## src/rtl/demux_pkg.sv

```systemverilog
// Shared defaults and the destination-port encoding for the 2-way stream demux.
package demux_pkg;

    localparam int DEFAULT_WIDTH = 64;
    localparam int DEFAULT_DEPTH = 2;

    typedef enum logic {
        PORT0 = 1'b0,
        PORT1 = 1'b1
    } port_e;

endpackage

```

## src/rtl/demux_fifo.sv

```systemverilog
// Synchronous FIFO with registered storage; the head word is read straight from
// the storage array, so there is never a combinational path from push data to head.
module demux_fifo
    import demux_pkg::*;
#(
    parameter int WIDTH = DEFAULT_WIDTH,
    parameter int DEPTH = DEFAULT_DEPTH,
    localparam int PW = $clog2(DEPTH),
    localparam int CW = $clog2(DEPTH) + 1
) (
    input  logic             clk,
    input  logic             reset_n,
    input  logic             i_push,
    input  logic [WIDTH-1:0] i_push_data,
    input  logic             i_pop,
    output logic             o_full,
    output logic             o_empty,
    output logic [CW-1:0]    o_count,
    output logic [WIDTH-1:0] o_head
);

    logic [WIDTH-1:0] r_mem [DEPTH];
    logic [PW-1:0]    r_wr_ptr;
    logic [PW-1:0]    r_rd_ptr;
    logic [CW-1:0]    r_count;
    logic             w_push;
    logic             w_pop;

    assign o_full  = (r_count == CW'(DEPTH));
    assign o_empty = (r_count == '0);
    assign o_count = r_count;
    assign o_head  = r_mem[r_rd_ptr];

    // Guard here as well so a full push or empty pop can never corrupt the count.
    assign w_push = i_push && !o_full;
    assign w_pop  = i_pop && !o_empty;

    always_ff @(posedge clk) begin
        if (w_push) begin
            r_mem[r_wr_ptr] <= i_push_data;
        end
    end

    // DEPTH is a power of two, so the pointers wrap by natural overflow.
    always_ff @(posedge clk or negedge reset_n) begin
        if (!reset_n) begin
            r_wr_ptr <= '0;
            r_rd_ptr <= '0;
            r_count  <= '0;
        end else begin
            if (w_push) begin
                r_wr_ptr <= r_wr_ptr + 1'b1;
            end
            if (w_pop) begin
                r_rd_ptr <= r_rd_ptr + 1'b1;
            end
            case ({w_push, w_pop})
                2'b10:   r_count <= r_count + CW'(1);
                2'b01:   r_count <= r_count - CW'(1);
                default: r_count <= r_count;
            endcase
        end
    end

endmodule

```

## src/rtl/demux2_1_stream.sv

```systemverilog
// 1-to-2 stream demultiplexer: each accepted word is queued only in the buffer
// chosen by in_sel; each output drains independently.
module demux2_1_stream
    import demux_pkg::*;
#(
    parameter int WIDTH = DEFAULT_WIDTH,
    parameter int DEPTH = DEFAULT_DEPTH,
    localparam int CW = $clog2(DEPTH) + 1
) (
    input  logic             clk,
    input  logic             reset_n,
    input  logic [WIDTH-1:0] in_data,
    input  logic             in_sel,
    input  logic             in_valid,
    output logic             in_ready,
    output logic [WIDTH-1:0] out0_data,
    output logic             out0_valid,
    input  logic             out0_ready,
    output logic [WIDTH-1:0] out1_data,
    output logic             out1_valid,
    input  logic             out1_ready,
    output logic [CW-1:0]    count0,
    output logic [CW-1:0]    count1
);

    // Handshake: a word moves on a rising edge exactly when valid and ready are
    // both high on that interface. in_ready looks only at the selected buffer and
    // never at in_valid; out_valid never depends on out_ready.

    port_e w_sel;
    logic  w_full0;
    logic  w_full1;
    logic  w_empty0;
    logic  w_empty1;
    logic  w_push0;
    logic  w_push1;
    logic  w_pop0;
    logic  w_pop1;

    assign w_sel    = port_e'(in_sel);
    assign in_ready = (w_sel == PORT1) ? !w_full1 : !w_full0;

    assign w_push0 = in_valid && in_ready && (w_sel == PORT0);
    assign w_push1 = in_valid && in_ready && (w_sel == PORT1);

    assign out0_valid = !w_empty0;
    assign out1_valid = !w_empty1;
    assign w_pop0     = out0_valid && out0_ready;
    assign w_pop1     = out1_valid && out1_ready;

    demux_fifo #(
        .WIDTH (WIDTH),
        .DEPTH (DEPTH)
    ) u_fifo0 (
        .clk         (clk),
        .reset_n     (reset_n),
        .i_push      (w_push0),
        .i_push_data (in_data),
        .i_pop       (w_pop0),
        .o_full      (w_full0),
        .o_empty     (w_empty0),
        .o_count     (count0),
        .o_head      (out0_data)
    );

    demux_fifo #(
        .WIDTH (WIDTH),
        .DEPTH (DEPTH)
    ) u_fifo1 (
        .clk         (clk),
        .reset_n     (reset_n),
        .i_push      (w_push1),
        .i_push_data (in_data),
        .i_pop       (w_pop1),
        .o_full      (w_full1),
        .o_empty     (w_empty1),
        .o_count     (count1),
        .o_head      (out1_data)
    );

endmodule
```

## config.mk

```make
export PLATFORM = ihp-sg13g2
export DESIGN_NAME = demux2_1_stream
export DESIGN_NICKNAME = d
export VERILOG_FILES = /design/src/rtl/demux_pkg.sv /design/src/rtl/demux_fifo.sv /design/src/rtl/demux2_1_stream.sv
export SDC_FILE = /design/constraint.sdc
export NUM_CORES = 1
export LEC_CHECK = 0
export ABC_AREA = 1
export BUFFER_PORTS_ARGS = -buffer_cell sg13g2_buf_1
export CELL_PAD_IN_SITES_DETAIL_PLACEMENT = 1
export CELL_PAD_IN_SITES_GLOBAL_PLACEMENT = 1
export CORE_UTILIZATION = 51
export DETAILED_ROUTE_END_ITERATION = 8
export MAX_ROUTING_LAYER = Metal4
export PLACE_DENSITY = 0.85
export SYNTH_ARGS = -nofsm -noshare
export SYNTH_HDL_FRONTEND = slang
export SYNTH_SLANG_ARGS = --single-unit
```

## constraint.sdc

```tcl
create_clock -name clk -period 1.85 [get_ports clk]
set_input_delay 0.0925 -clock clk [delete_from_list [all_inputs] [get_ports clk]]
set_output_delay 0.0925 -clock clk [all_outputs]
set_load 0.01 [all_outputs]
```

==> key figures, run 1 <==
Routing
  • DRC: 0
  • Final antenna-violating net count: 0
  • Drt wl/cell: ~27 um
  • Drt total wl: ~45000 um
  • DRT iter0 DRCs: 420
  • Vias: between 8000 and 9000
  • Initial DRT Pass Iterations: 4
  • Via/cell ratio: between 5 and 6

Die
  • Tap Cells: 0
  • # rows: 55
  • Core area: about 0.044 mm2
  • Initial Util: 0.520
  • Full die area: 0.0608 mm2
  • Die Height: approximately 250 um
  • Die Width: between 200 and 250 um
  • # IOs: roughly 210

Timing
  • Setup violation total in the final timing report: 0
  • RSZ-0062 raised after global routing: no
  • Setup TNS: 0 ns
  • Final Hold Viols: 0
  • Clk_skew: 0.00829 ns
  • Fin. max-slew vios: 0
  • Number of max-fanout violations in the final report: 0
  • Hold WS: 0.0281 ns
  • Final worst-path cycle share: 0.823
  • Fmax: between 0.6 and 0.7 GHz
  • Min setup slack post-route: ~0.33 ns
  • Max-slew headroom: 0.890
  • Min Clock Period, post-route: about 1.5 ns
  • Actual slew at the worst max-slew pin: approximately 0.28 ns

Hold path
  • WHS Path Cells: 3
  • Hold endpoint: u_fifo0.r_mem[1][60]
  • Worst Hold Class: input pin to register
  • Hold path start: in_data[60]

Synth
  • Synth Instances: between 1000 and 1500
  • Post-synthesis sequential area ratio: 0.566
  • Leading area contributor after synthesis: dfrbpq_1
  • Count of unique library cells instantiated by Yosys: 19
  • Mapped Area: 0.0228 mm2
  • Syn Area/Cell: about 21 um2
  • Area share of the largest cell type after synthesis: 0.566
  • Ys Warns: 1
  • #FFs+latches synth: ~260
  • Synth area leaders: dfrbpq_1 (57%), buf_16 (10%), mux2_1 (10%)

Placement
  • Pre-CTS setup slack: 0.402 ns
  • Final HPWL DP: ~34000 um
  • Dpl cell area: roughly 0.025 mm2
  • Placed insts: 1600
  • IO Port Bufs: 204
  • GP Congestion: approximately 0.64

Power
  • Net Sw Frac: 0.254
  • Int Power: ~18 mW
  • P_sw: 6.02 mW
  • Logic pwr share: 0.260
  • Clk pwr share: 0.220
  • Peak VDD IR: 11.2 mV
  • Pwr/cell area: 890 mW/mm2
  • Sequential Power Share: 0.520
  • Leak Pwr: between 1000 and 1500 nW

Global route
  • First-pass GRT wire length: around 70000 um
  • Largest net degree at the start of global routing: 9
  • Total GRT Usage: 0.133
  • Initial antenna violation count: 0
  • Total global routing overflow: 0
  • Vias in the first global route: 9848

Finish
  • Antenna cells: 0
  • Final nets: between 1500 and 2000
  • Most frequent cells in the layout: buf_1 (299), nand2_1 (273), dfrbpq_1 (264)
  • Design area: ~0.027 mm2
  • Most common cell after layout, fill and taps aside: buf_1
  • Area Growth Syn to Fin: 16.7%
  • Filler Cell Count: 2813
  • Share of layout cells above drive strength 1: 0.0508
  • Fin cells: 1652

Critical path
  • RR Endpoint: u_fifo0.r_mem[0][17]
  • Reg-to-reg slack, setup: between 0.3 and 0.4 ns
  • Worst R2R Start: u_fifo0.o_count[0]
  • Worst EP arrival: between 1 and 1.5 ns
  • R2r worst-path depth: 9
  • Crit Path Category: register to output port
  • Worst Path Max Fanout: 8
  • Req. time, crit path: between 1.5 and 2 ns
  • Worst setup EP type: output port
  • Kind of start point of the critical path: register

CTS
  • TritonCTS buffer count: 42
  • Root cell of the clock tree: buf_8
  • Cells resized by post-CTS repair: 0
  • Htree depth: 3
  • Longest Clk Path Bufs: 3
  • Clock Latency Late Sink: 0.30 ns
  • Setup Fix Bufs, Post-CTS: 0
  • Clock transition at the registers of the reported paths: around 0.030 ns
  • Clock sink count: around 260
  • CTS tree: done

Outcome
  • Status: complete, no violations

Run
  • Max Cap Viol: 0
[what timing repair did]
action                                  CTS  global route
hold endpoints to repair                  2             1
hold buffers                              2             1
endpoints found under the setup margin    0             0
[cell type report]
type | instances | area (um2) | share of cell area
sequential | 264 | 12900 | 0.485
clock buffer | 49 | 2030 | 0.0760
multi-input combinational | 681 | 6910 | 0.259
inverter | 75 | 445 | 0.0167
timing repair buffer | 327 | 2510 | 0.0940
tie | 256 | 1860 | 0.0697
[kinds of logic (layout without fill, tap and decap cells)]
group	count (synthesis)	in the layout	share of synthesized area
flip-flops	264	264	0.566
AO/OA/AOI/OAI	258	258	0.102
multiplexers	128	128	0.102
XOR/XNOR	8	8	0.00508
other	1	256	0.000318
AND/OR/NAND/NOR	287	287	0.0931
buffers and inverters	145	451	0.131
[power by group through the flow]
stage	registers (mW)	clock network (mW)	logic, mW
final	12.3	5.21	6.17
after global routing	12.5	5.47	6.92
after CTS	12.4	5.25	6.29
after detailed placement	12.4	0	6.21
after global placement	12.3	0	5.97
after floorplan	12.0	0	4.75
[registers in the layout, summed over array words and instances (netlist names)]
register          count
u_fifo0.r_rd_ptr      1
u_fifo0.o_count       2
u_fifo0.r_wr_ptr      1
u_fifo1.o_count       2
u_fifo0.r_mem       128
u_fifo1.r_wr_ptr      1
u_fifo1.r_mem       128
u_fifo1.r_rd_ptr      1
[synth_stat cells, drive strengths merged]
master	instances
xor2	2
dfrbpq	264
nand2b	4
tiehi	1
buf	70
mux2	128
o21ai	256
xnor2	6
nand2	277
a21oi	2
nand3	6
inv	75
[stage by stage]
step	util	power (mW)
floorplan	-	16.8
global placement	0.560	18.3
detailed placement	0.560	18.6
CTS	0.607	23.9
global route	0.608	24.9
finish	0.608	23.7
[worst max-delay path, stage by stage (launching register included)]
cell and delay (ns):
dfrbpq_1 0.32, buf_1 0.19, buf_1 0.27, mux2_1 0.25, buf_1 0.10
[per-layer routing]
layer | track usage | wire, um
Metal5 | - | 0
Metal4 | 0.000643 | 485
Metal3 | 0.145 | 18700
Metal2 | 0.251 | 25300
[how the worst max path moves through the flow]
stage	start	depth (start not counted)	end	slack, ns
after floorplan	u_fifo0.o_count[0]	8	u_fifo0.r_mem[0][0]	0.79
after global placement	u_fifo0.o_count[0]	8	u_fifo0.r_mem[1][14]	0.46
after detailed placement	u_fifo0.o_count[0]	8	u_fifo0.r_mem[0][37]	0.40
after CTS	u_fifo1.r_rd_ptr	4	out1_data[36]	0.27
after global routing	u_fifo1.r_rd_ptr	4	out1_data[33]	0.19
final	u_fifo1.r_rd_ptr	4	out1_data[36]	0.33
Note: power is estimated with default switching activity, not from simulation.
==> inputs of run 2 (changes only) <==
ABC_AREA = 0   (was 1)
CORE_UTILIZATION = 48   (was 51)
PLACE_DENSITY = 0.79   (was 0.85)
clock period = 1.5 ns   (was 1.85 ns; I/O delays follow)
==> run 2 against run 1 <==
Effect of this change: register-to-register slack got worse by 0.10 ns; core utilization rose by 2.4 points; flip-flop and latch count did not move; first-iteration DRC count fell by 51%; wire length fell by 12%; via count fell by 21%; cell count fell by 21%; count of clock-buffer cells in the layout did not move; sequential power rose by 22%; synthesized area fell by 8.2%; synthesized cell count fell by 32%; setup slack got worse by 0.17 ns; critical endpoint is now out1_data[20].
==> key figures, run 2 <==
Outcome
  • Status: complete, no violations

Timing
  • Clk_skew: between 0.008 and 0.009 ns
  • Max-slew headroom: 0.889
  • Min Clock Period, post-route: ~1.3 ns
  • Final Hold Viols: 0
  • Fmax: 0.744 GHz
  • RSZ-0062 raised after global routing: no
  • Number of max-fanout violations in the final report: 0
  • Setup violation total in the final timing report: 0
  • Setup TNS: 0 ns
  • Final worst-path cycle share: 0.896
  • Fin. max-slew vios: 0
  • Actual slew at the worst max-slew pin: 0.277 ns

Critical path
  • Top cell by count, worst path: buf_1
  • Worst EP arrival: between 1 and 1.5 ns
  • CP startpoint: u_fifo1.r_rd_ptr
  • Worst Path Max Fanout: 8
  • CP max stage delay: about 0.27 ns
  • Worst R2R Start: u_fifo0.o_count[1]
  • Kind of start point of the critical path: register
  • Crit-path cells: buf_2 > buf_1 > mux2_1 > buf_1
  • Crit Path Category: register to output port
  • Req. time, crit path: ~1.4 ns
  • Worst setup EP type: output port
  • Slowest-stage cell, CP: buf_1

Die
  • Die Height: ~240 um
  • # rows: 54
  • Core area: 0.0426 mm2
  • # IOs: around 210
  • Initial Util: 0.492
  • Die Width: roughly 240 um
  • Full die area: ~0.060 mm2
  • Tap Cells: 0

Global route
  • Metal4 Use GR: 0
  • GRT busiest layer: Metal2
  • Total global routing overflow: 0
  • Total GRT Usage: 0.119
  • Initial antenna violation count: 0
  • Grt Metal3 use: 0.139
  • Metal2 GRT Util: 0.213
  • First-pass GRT wire length: 59400 um
  • Vias in the first global route: between 8000 and 9000
  • Largest net degree at the start of global routing: 9

Routing
  • Final antenna-violating net count: 0
  • DRT Metal2 WL: 21800 um
  • DRC: 0
  • Vias: 6946
  • Metal4 Wirelength: about 190 um
  • Via/cell ratio: 5.31
  • Drt total wl: 39200 um
  • Metal3 WL: around 17000 um
  • Drt wl/cell: between 20 and 30 um
  • DRT iter0 DRCs: 206
  • Initial DRT Pass Iterations: 4

Synth
  • Leading area contributor after synthesis: dfrbpq_1
  • Count leader, synth: mux2_1
  • Mapped Area: between 0.02 and 0.025 mm2
  • #FFs+latches synth: between 200 and 300
  • Synth Instances: roughly 740
  • Syn Area/Cell: roughly 28 um2
  • Post-synthesis sequential area ratio: 0.616
  • Count of unique library cells instantiated by Yosys: 24
  • Ys Warns: 1
  • Post-synth top cells: mux2_1 (386), dfrbpq_1 (264), buf_4 (16)
  • Synth area leaders: dfrbpq_1 (62%), mux2_1 (33%), buf_8 (1.2%)
  • Main flop type after synthesis: dfrbpq_1
  • Area share of the largest cell type after synthesis: 0.616

Finish
  • Top flop regs: u_fifo0.r_mem (128), u_fifo1.r_mem (128)
  • Filler Cell Count: between 2000 and 2500
  • Antenna cells: 0
  • Fin cells: 1308
  • Storage cell area: 0.0129 mm2
  • Multi-input logic area: approximately 0.0074 mm2
  • Final nets: between 1000 and 1500
  • Most common cell after layout, fill and taps aside: mux2_1
  • Most frequent cells in the layout: mux2_1 (386), dfrbpq_1 (264), tiehi (256)
  • Area Growth Syn to Fin: 28.3%
  • Share of layout cells above drive strength 1: 0.0635

Placement
  • Final HPWL DP: between 30000 and 40000 um
  • IO Port Bufs: about 200
  • GP Congestion: between 0.6 and 0.7
  • Placed insts: roughly 1200

Power
  • Pwr/cell area: around 1100 mW/mm2
  • Peak VDD IR: between 10 and 15 mV
  • Leak Pwr: 1070 nW

Hold path
  • Hold path start: in_data[12]
  • Worst Hold Class: input pin to register

CTS
  • Clock transition at the registers of the reported paths: about 0.03 ns
  • Root cell of the clock tree: buf_8
  • Clock Latency Late Sink: roughly 0.3 ns
  • Htree depth: 3
  • TritonCTS buffer count: 42
  • CTS tree: done
  • Longest Clk Path Bufs: 3
  • Clock sink count: ~260

Run
  • Max Cap Viol: 0
[run 2: cell count changes in the layout (fill, tap and decap cells not counted), sizes merged, moves of 3 or more]
| cell | change |
|---|---|
| mux2 | +258 |
| xnor2 | -4 |
| nand2 | -274 |
| inv | -73 |
| nor2b | +6 |
| o21ai | -249 |
| buf | -43 |
| and2 | +3 |
| dlygate4sd3 | +28 |
| nand3 | -5 |
[run 2: final timing paths]
check                                       end  slack (ns)  cells after the start
max                               out1_data[20]        0.16                      4
min                        u_fifo1.r_mem[0][12]        0.02                      2
max reg2reg                u_fifo0.r_mem[1][50]        0.26                      5
min reg2reg                 u_fifo1.r_mem[0][9]        0.31                      1
max in group asynchronous      u_fifo0.r_wr_ptr        1.33                      1
min in group asynchronous      u_fifo1.r_rd_ptr        0.14                      1
[run 2: critical path, delay by kind of cell (launching register included)]
| kind | cells | cell delay, ns |
|---|---|---|
| flip-flops | 1 | 0.20 |
| multiplexers | 1 | 0.24 |
| buffers and inverters | 3 | 0.53 |
[run 2: stage by stage]
| stage | setup slack, ns | hold slack [ns] | area, um2 | power (mW) | util |
|---|---|---|---|---|---|
| finish | 0.155 | 0.0185 | 26900 | 28.7 | 0.632 |
| global route | 0.0184 | 0.000122 | 26900 | 29.9 | 0.632 |
| CTS | 0.0164 | 0.00156 | 26800 | 28.9 | 0.630 |
| detailed placement | 0.0282 | 0.297 | 24400 | 22.4 | 0.572 |
| global placement | 0.0662 | 0.290 | 24400 | 22.2 | 0.572 |
| floorplan | 0.487 | 0.156 | 22800 | 19.6 | - |
[run 2: cell families after synthesis]
kind of cell,count (synthesis),share of synthesized area
AOI/OAI and AO/OA,12,0.00527
xor gates and xnor gates,2,0.00138
buffers and inverters,48,0.0310
DFF,264,0.616
muxes,386,0.334
other,1,0.000346
and+or+nand+nor,25,0.0119
[run 2: per-layer routing]
metal,vias to the layer above,part of all wire
Metal1,3751,-
Metal2,3170,0.56
Metal3,25,0.44
Metal4,0,0.0049
Metal5,-,0
[run 2: area by class of cell]
class,count,area share
flip-flops and latches,264,0.480
inverters,2,0.000404
tie cells,256,0.0690
repair buffers,312,0.101
multi-input cells,425,0.275
clock buffers,49,0.0752
[run 2: where the power goes]
part / switching (mW) / total, mW / internal (mW)
clock: 2.10 / 6.40 / 4.30
combinational: 3.10 / 7.32 / 4.22
sequential: 1.09 / 15.0 / 13.9
total: 6.30 / 28.7 / 22.4
[run 2: timing repair]
item                                    CTS  global route
hold endpoints to repair                 69             7
setup buffers                             0             4
resized for setup                         0             0
hold buffers                             27             4
endpoints found under the setup margin    0            56
==> inputs of run 3 (changes only) <==
MAX_ROUTING_LAYER = default   (was Metal4)
SLEW_MARGIN = 20   (was default)
==> run 3 against run 2 <==
Effect of this change: count of clock-buffer cells in the layout stayed put; first-iteration DRC count is 9.7% higher; combinational power hardly changed; total power hardly changed; wire length hardly changed; critical endpoint is now out1_data[19].
==> key figures, run 3 (synthesis gave the netlist of run 2 again) <==
Finish
  • Share of layout cells above drive strength 1: 0.0635
  • Top flop regs: u_fifo0.r_mem (128), u_fifo1.r_mem (128)
  • Antenna cells: 0
  • Area Growth Syn to Fin: 28.3%
  • Final nets: 1373
  • Most frequent cells in the layout: mux2_1 (386), dfrbpq_1 (264), tiehi (256)
  • Design area: between 0.02 and 0.03 mm2
  • Filler Cell Count: approximately 2400
  • Most common cell after layout, fill and taps aside: mux2_1

CTS
  • Root cell of the clock tree: buf_8
  • Clock transition at the registers of the reported paths: 0.03 ns
  • CTS tree: done
  • Htree depth: 3
  • TritonCTS buffer count: 42
  • Longest Clk Path Bufs: 3
  • Clock sink count: 264
  • Clock Latency Late Sink: roughly 0.3 ns

Critical path
  • Top cell by count, worst path: buf_1
  • Slowest-stage cell, CP: buf_1
  • Crit-path cells: buf_2 > buf_1 > mux2_1 > buf_1
  • Worst EP arrival: between 1 and 1.5 ns
  • Kind of start point of the critical path: register
  • Worst Path Max Fanout: 8
  • Crit Path Category: register to output port
  • Req. time, crit path: around 1.4 ns
  • WP buf/inv: 3
  • R2r worst-path depth: 5
  • CP delay by family, top: buffers and inverters
  • Worst R2R Start: u_fifo0.o_count[1]
  • RR Endpoint: u_fifo0.r_mem[1][45]
  • Worst setup EP type: output port
  • Reg-to-reg slack, setup: roughly 0.26 ns
  • CP max stage delay: roughly 0.27 ns

Die
  • Tap Cells: 0
  • Full die area: around 0.060 mm2
  • Die Height: between 200 and 250 um
  • Initial Util: 0.492
  • # IOs: about 200
  • Core area: 0.0426 mm2
  • # rows: 54
  • Die Width: 244 um

Timing
  • RSZ-0062 raised after global routing: no
  • Min Clock Period, post-route: between 1 and 1.5 ns
  • Fmax: 0.740 GHz
  • Fin. max-slew vios: 0
  • Max-slew headroom: 0.891
  • Setup violation total in the final timing report: 0
  • Setup TNS: 0 ns
  • Final Hold Viols: 0
  • Actual slew at the worst max-slew pin: between 0.2 and 0.3 ns
  • Final worst-path cycle share: 0.901
  • Clk_skew: 0.00826 ns
  • Number of max-fanout violations in the final report: 0

Routing
  • Metal3 WL: around 17000 um
  • Vias: between 6000 and 7000
  • Metal4 Wirelength: about 66 um
  • DRT iter0 DRCs: roughly 230
  • Via/cell ratio: ~5.3
  • Drt wl/cell: 30.0 um
  • Final antenna-violating net count: 0
  • Initial DRT Pass Iterations: 4
  • DRT Metal2 WL: about 22000 um
  • Drt total wl: 39200 um
  • DRC: 0

Power
  • Leak Pwr: about 1100 nW
  • Net Sw Frac: 0.219
  • Peak VDD IR: between 10 and 15 mV
  • Clk pwr share: 0.223
  • Pwr/cell area: ~1100 mW/mm2
  • Int Power: between 20 and 25 mW
  • Sequential Power Share: 0.522
  • P_sw: between 6 and 7 mW
  • Logic pwr share: 0.255

Global route
  • Total global routing overflow: 0
  • First-pass GRT wire length: around 59000 um
  • Vias in the first global route: just over 8000
  • Initial antenna violation count: 0
  • Largest net degree at the start of global routing: 9
  • Total GRT Usage: 0.0861

Hold path
  • Hold endpoint: u_fifo0.r_mem[0][12]
  • WHS Path Cells: 2
  • Worst Hold Class: input pin to register
  • Hold path start: in_data[12]

Placement
  • Final HPWL DP: 30100 um
  • Dpl cell area: 0.0244 mm2
  • IO Port Bufs: 204
  • GP Congestion: ~0.52

Outcome
  • Status: complete, no violations

Run
  • Max Cap Viol: 0
[run 3: worst max path at each step]
stage                           end  cells past startpoint                from
3_3_place_gp   u_fifo1.r_mem[1][16]                      5              in_sel
4_1_cts        u_fifo1.r_mem[1][48]                      5  u_fifo1.o_count[1]
2_1_floorplan  u_fifo1.r_mem[1][10]                      5  u_fifo1.o_count[1]
5_1_grt               out1_data[20]                      4    u_fifo1.r_rd_ptr
6_report              out1_data[19]                      4    u_fifo1.r_rd_ptr
3_5_place_dp   u_fifo1.r_mem[1][48]                      5  u_fifo1.o_count[1]
[run 3: final cells by class]
cell class	count	area, um2	area share
Clock buffer	49	2030	0.0752
Inverter	2	10.9	0.000404
Multi-Input combinational cell	425	7390	0.275
Sequential cell	264	12900	0.480
Tie cell	256	1860	0.0690
Timing Repair Buffer	312	2710	0.101
[run 3: through the flow]
step	utilization	cells	hold slack (ns)	worst slack [ns]	total power, mW
3_5_place_dp	0.572	1224	0.297	0.0282	22.4
2_1_floorplan	-	993	0.156	0.487	19.6
4_1_cts	0.630	1300	0.00156	0.0164	28.9
5_1_grt	0.632	1308	0.000122	0.0178	29.9
3_3_place_gp	0.572	1224	0.290	0.0662	22.2
6_report	0.632	1308	0.0206	0.149	28.7
[run 3: worst reg2reg max path: stages, from the launching register on]
cell,delay (ns)
dfrbpq_1,0.25
nand2b_1,0.11
nand3_1,0.10
buf_2,0.16
buf_1,0.27
mux2_1,0.23
[run 3: metal layers]
metal | global-route usage | vias up | part of all wire
Metal2 | 0.213 | 3134 | 0.56
Metal4 | 0 | 2 | 0.0017
Metal5 | 0 | - | 0.00018
Metal3 | 0.139 | 18 | 0.44
Metal1 | - | 3748 | -
[run 3: power groups by stage]
stage	combinational (mW)	sequential, mW	clock, mW
finish	7.31	14.9	6.39
global route	8.02	15.2	6.69
CTS	7.49	15.0	6.44
detailed placement	7.36	15.1	0
global placement	7.26	14.9	0
floorplan	5.03	14.6	0
[run 3: what timing repair did]
action	4_1_cts	5_1_grt
hold buffers	27	4
setup buffers	0	4
endpoints found under the setup margin	0	56
gates resized for setup	0	0
endpoints found under the hold margin	69	6
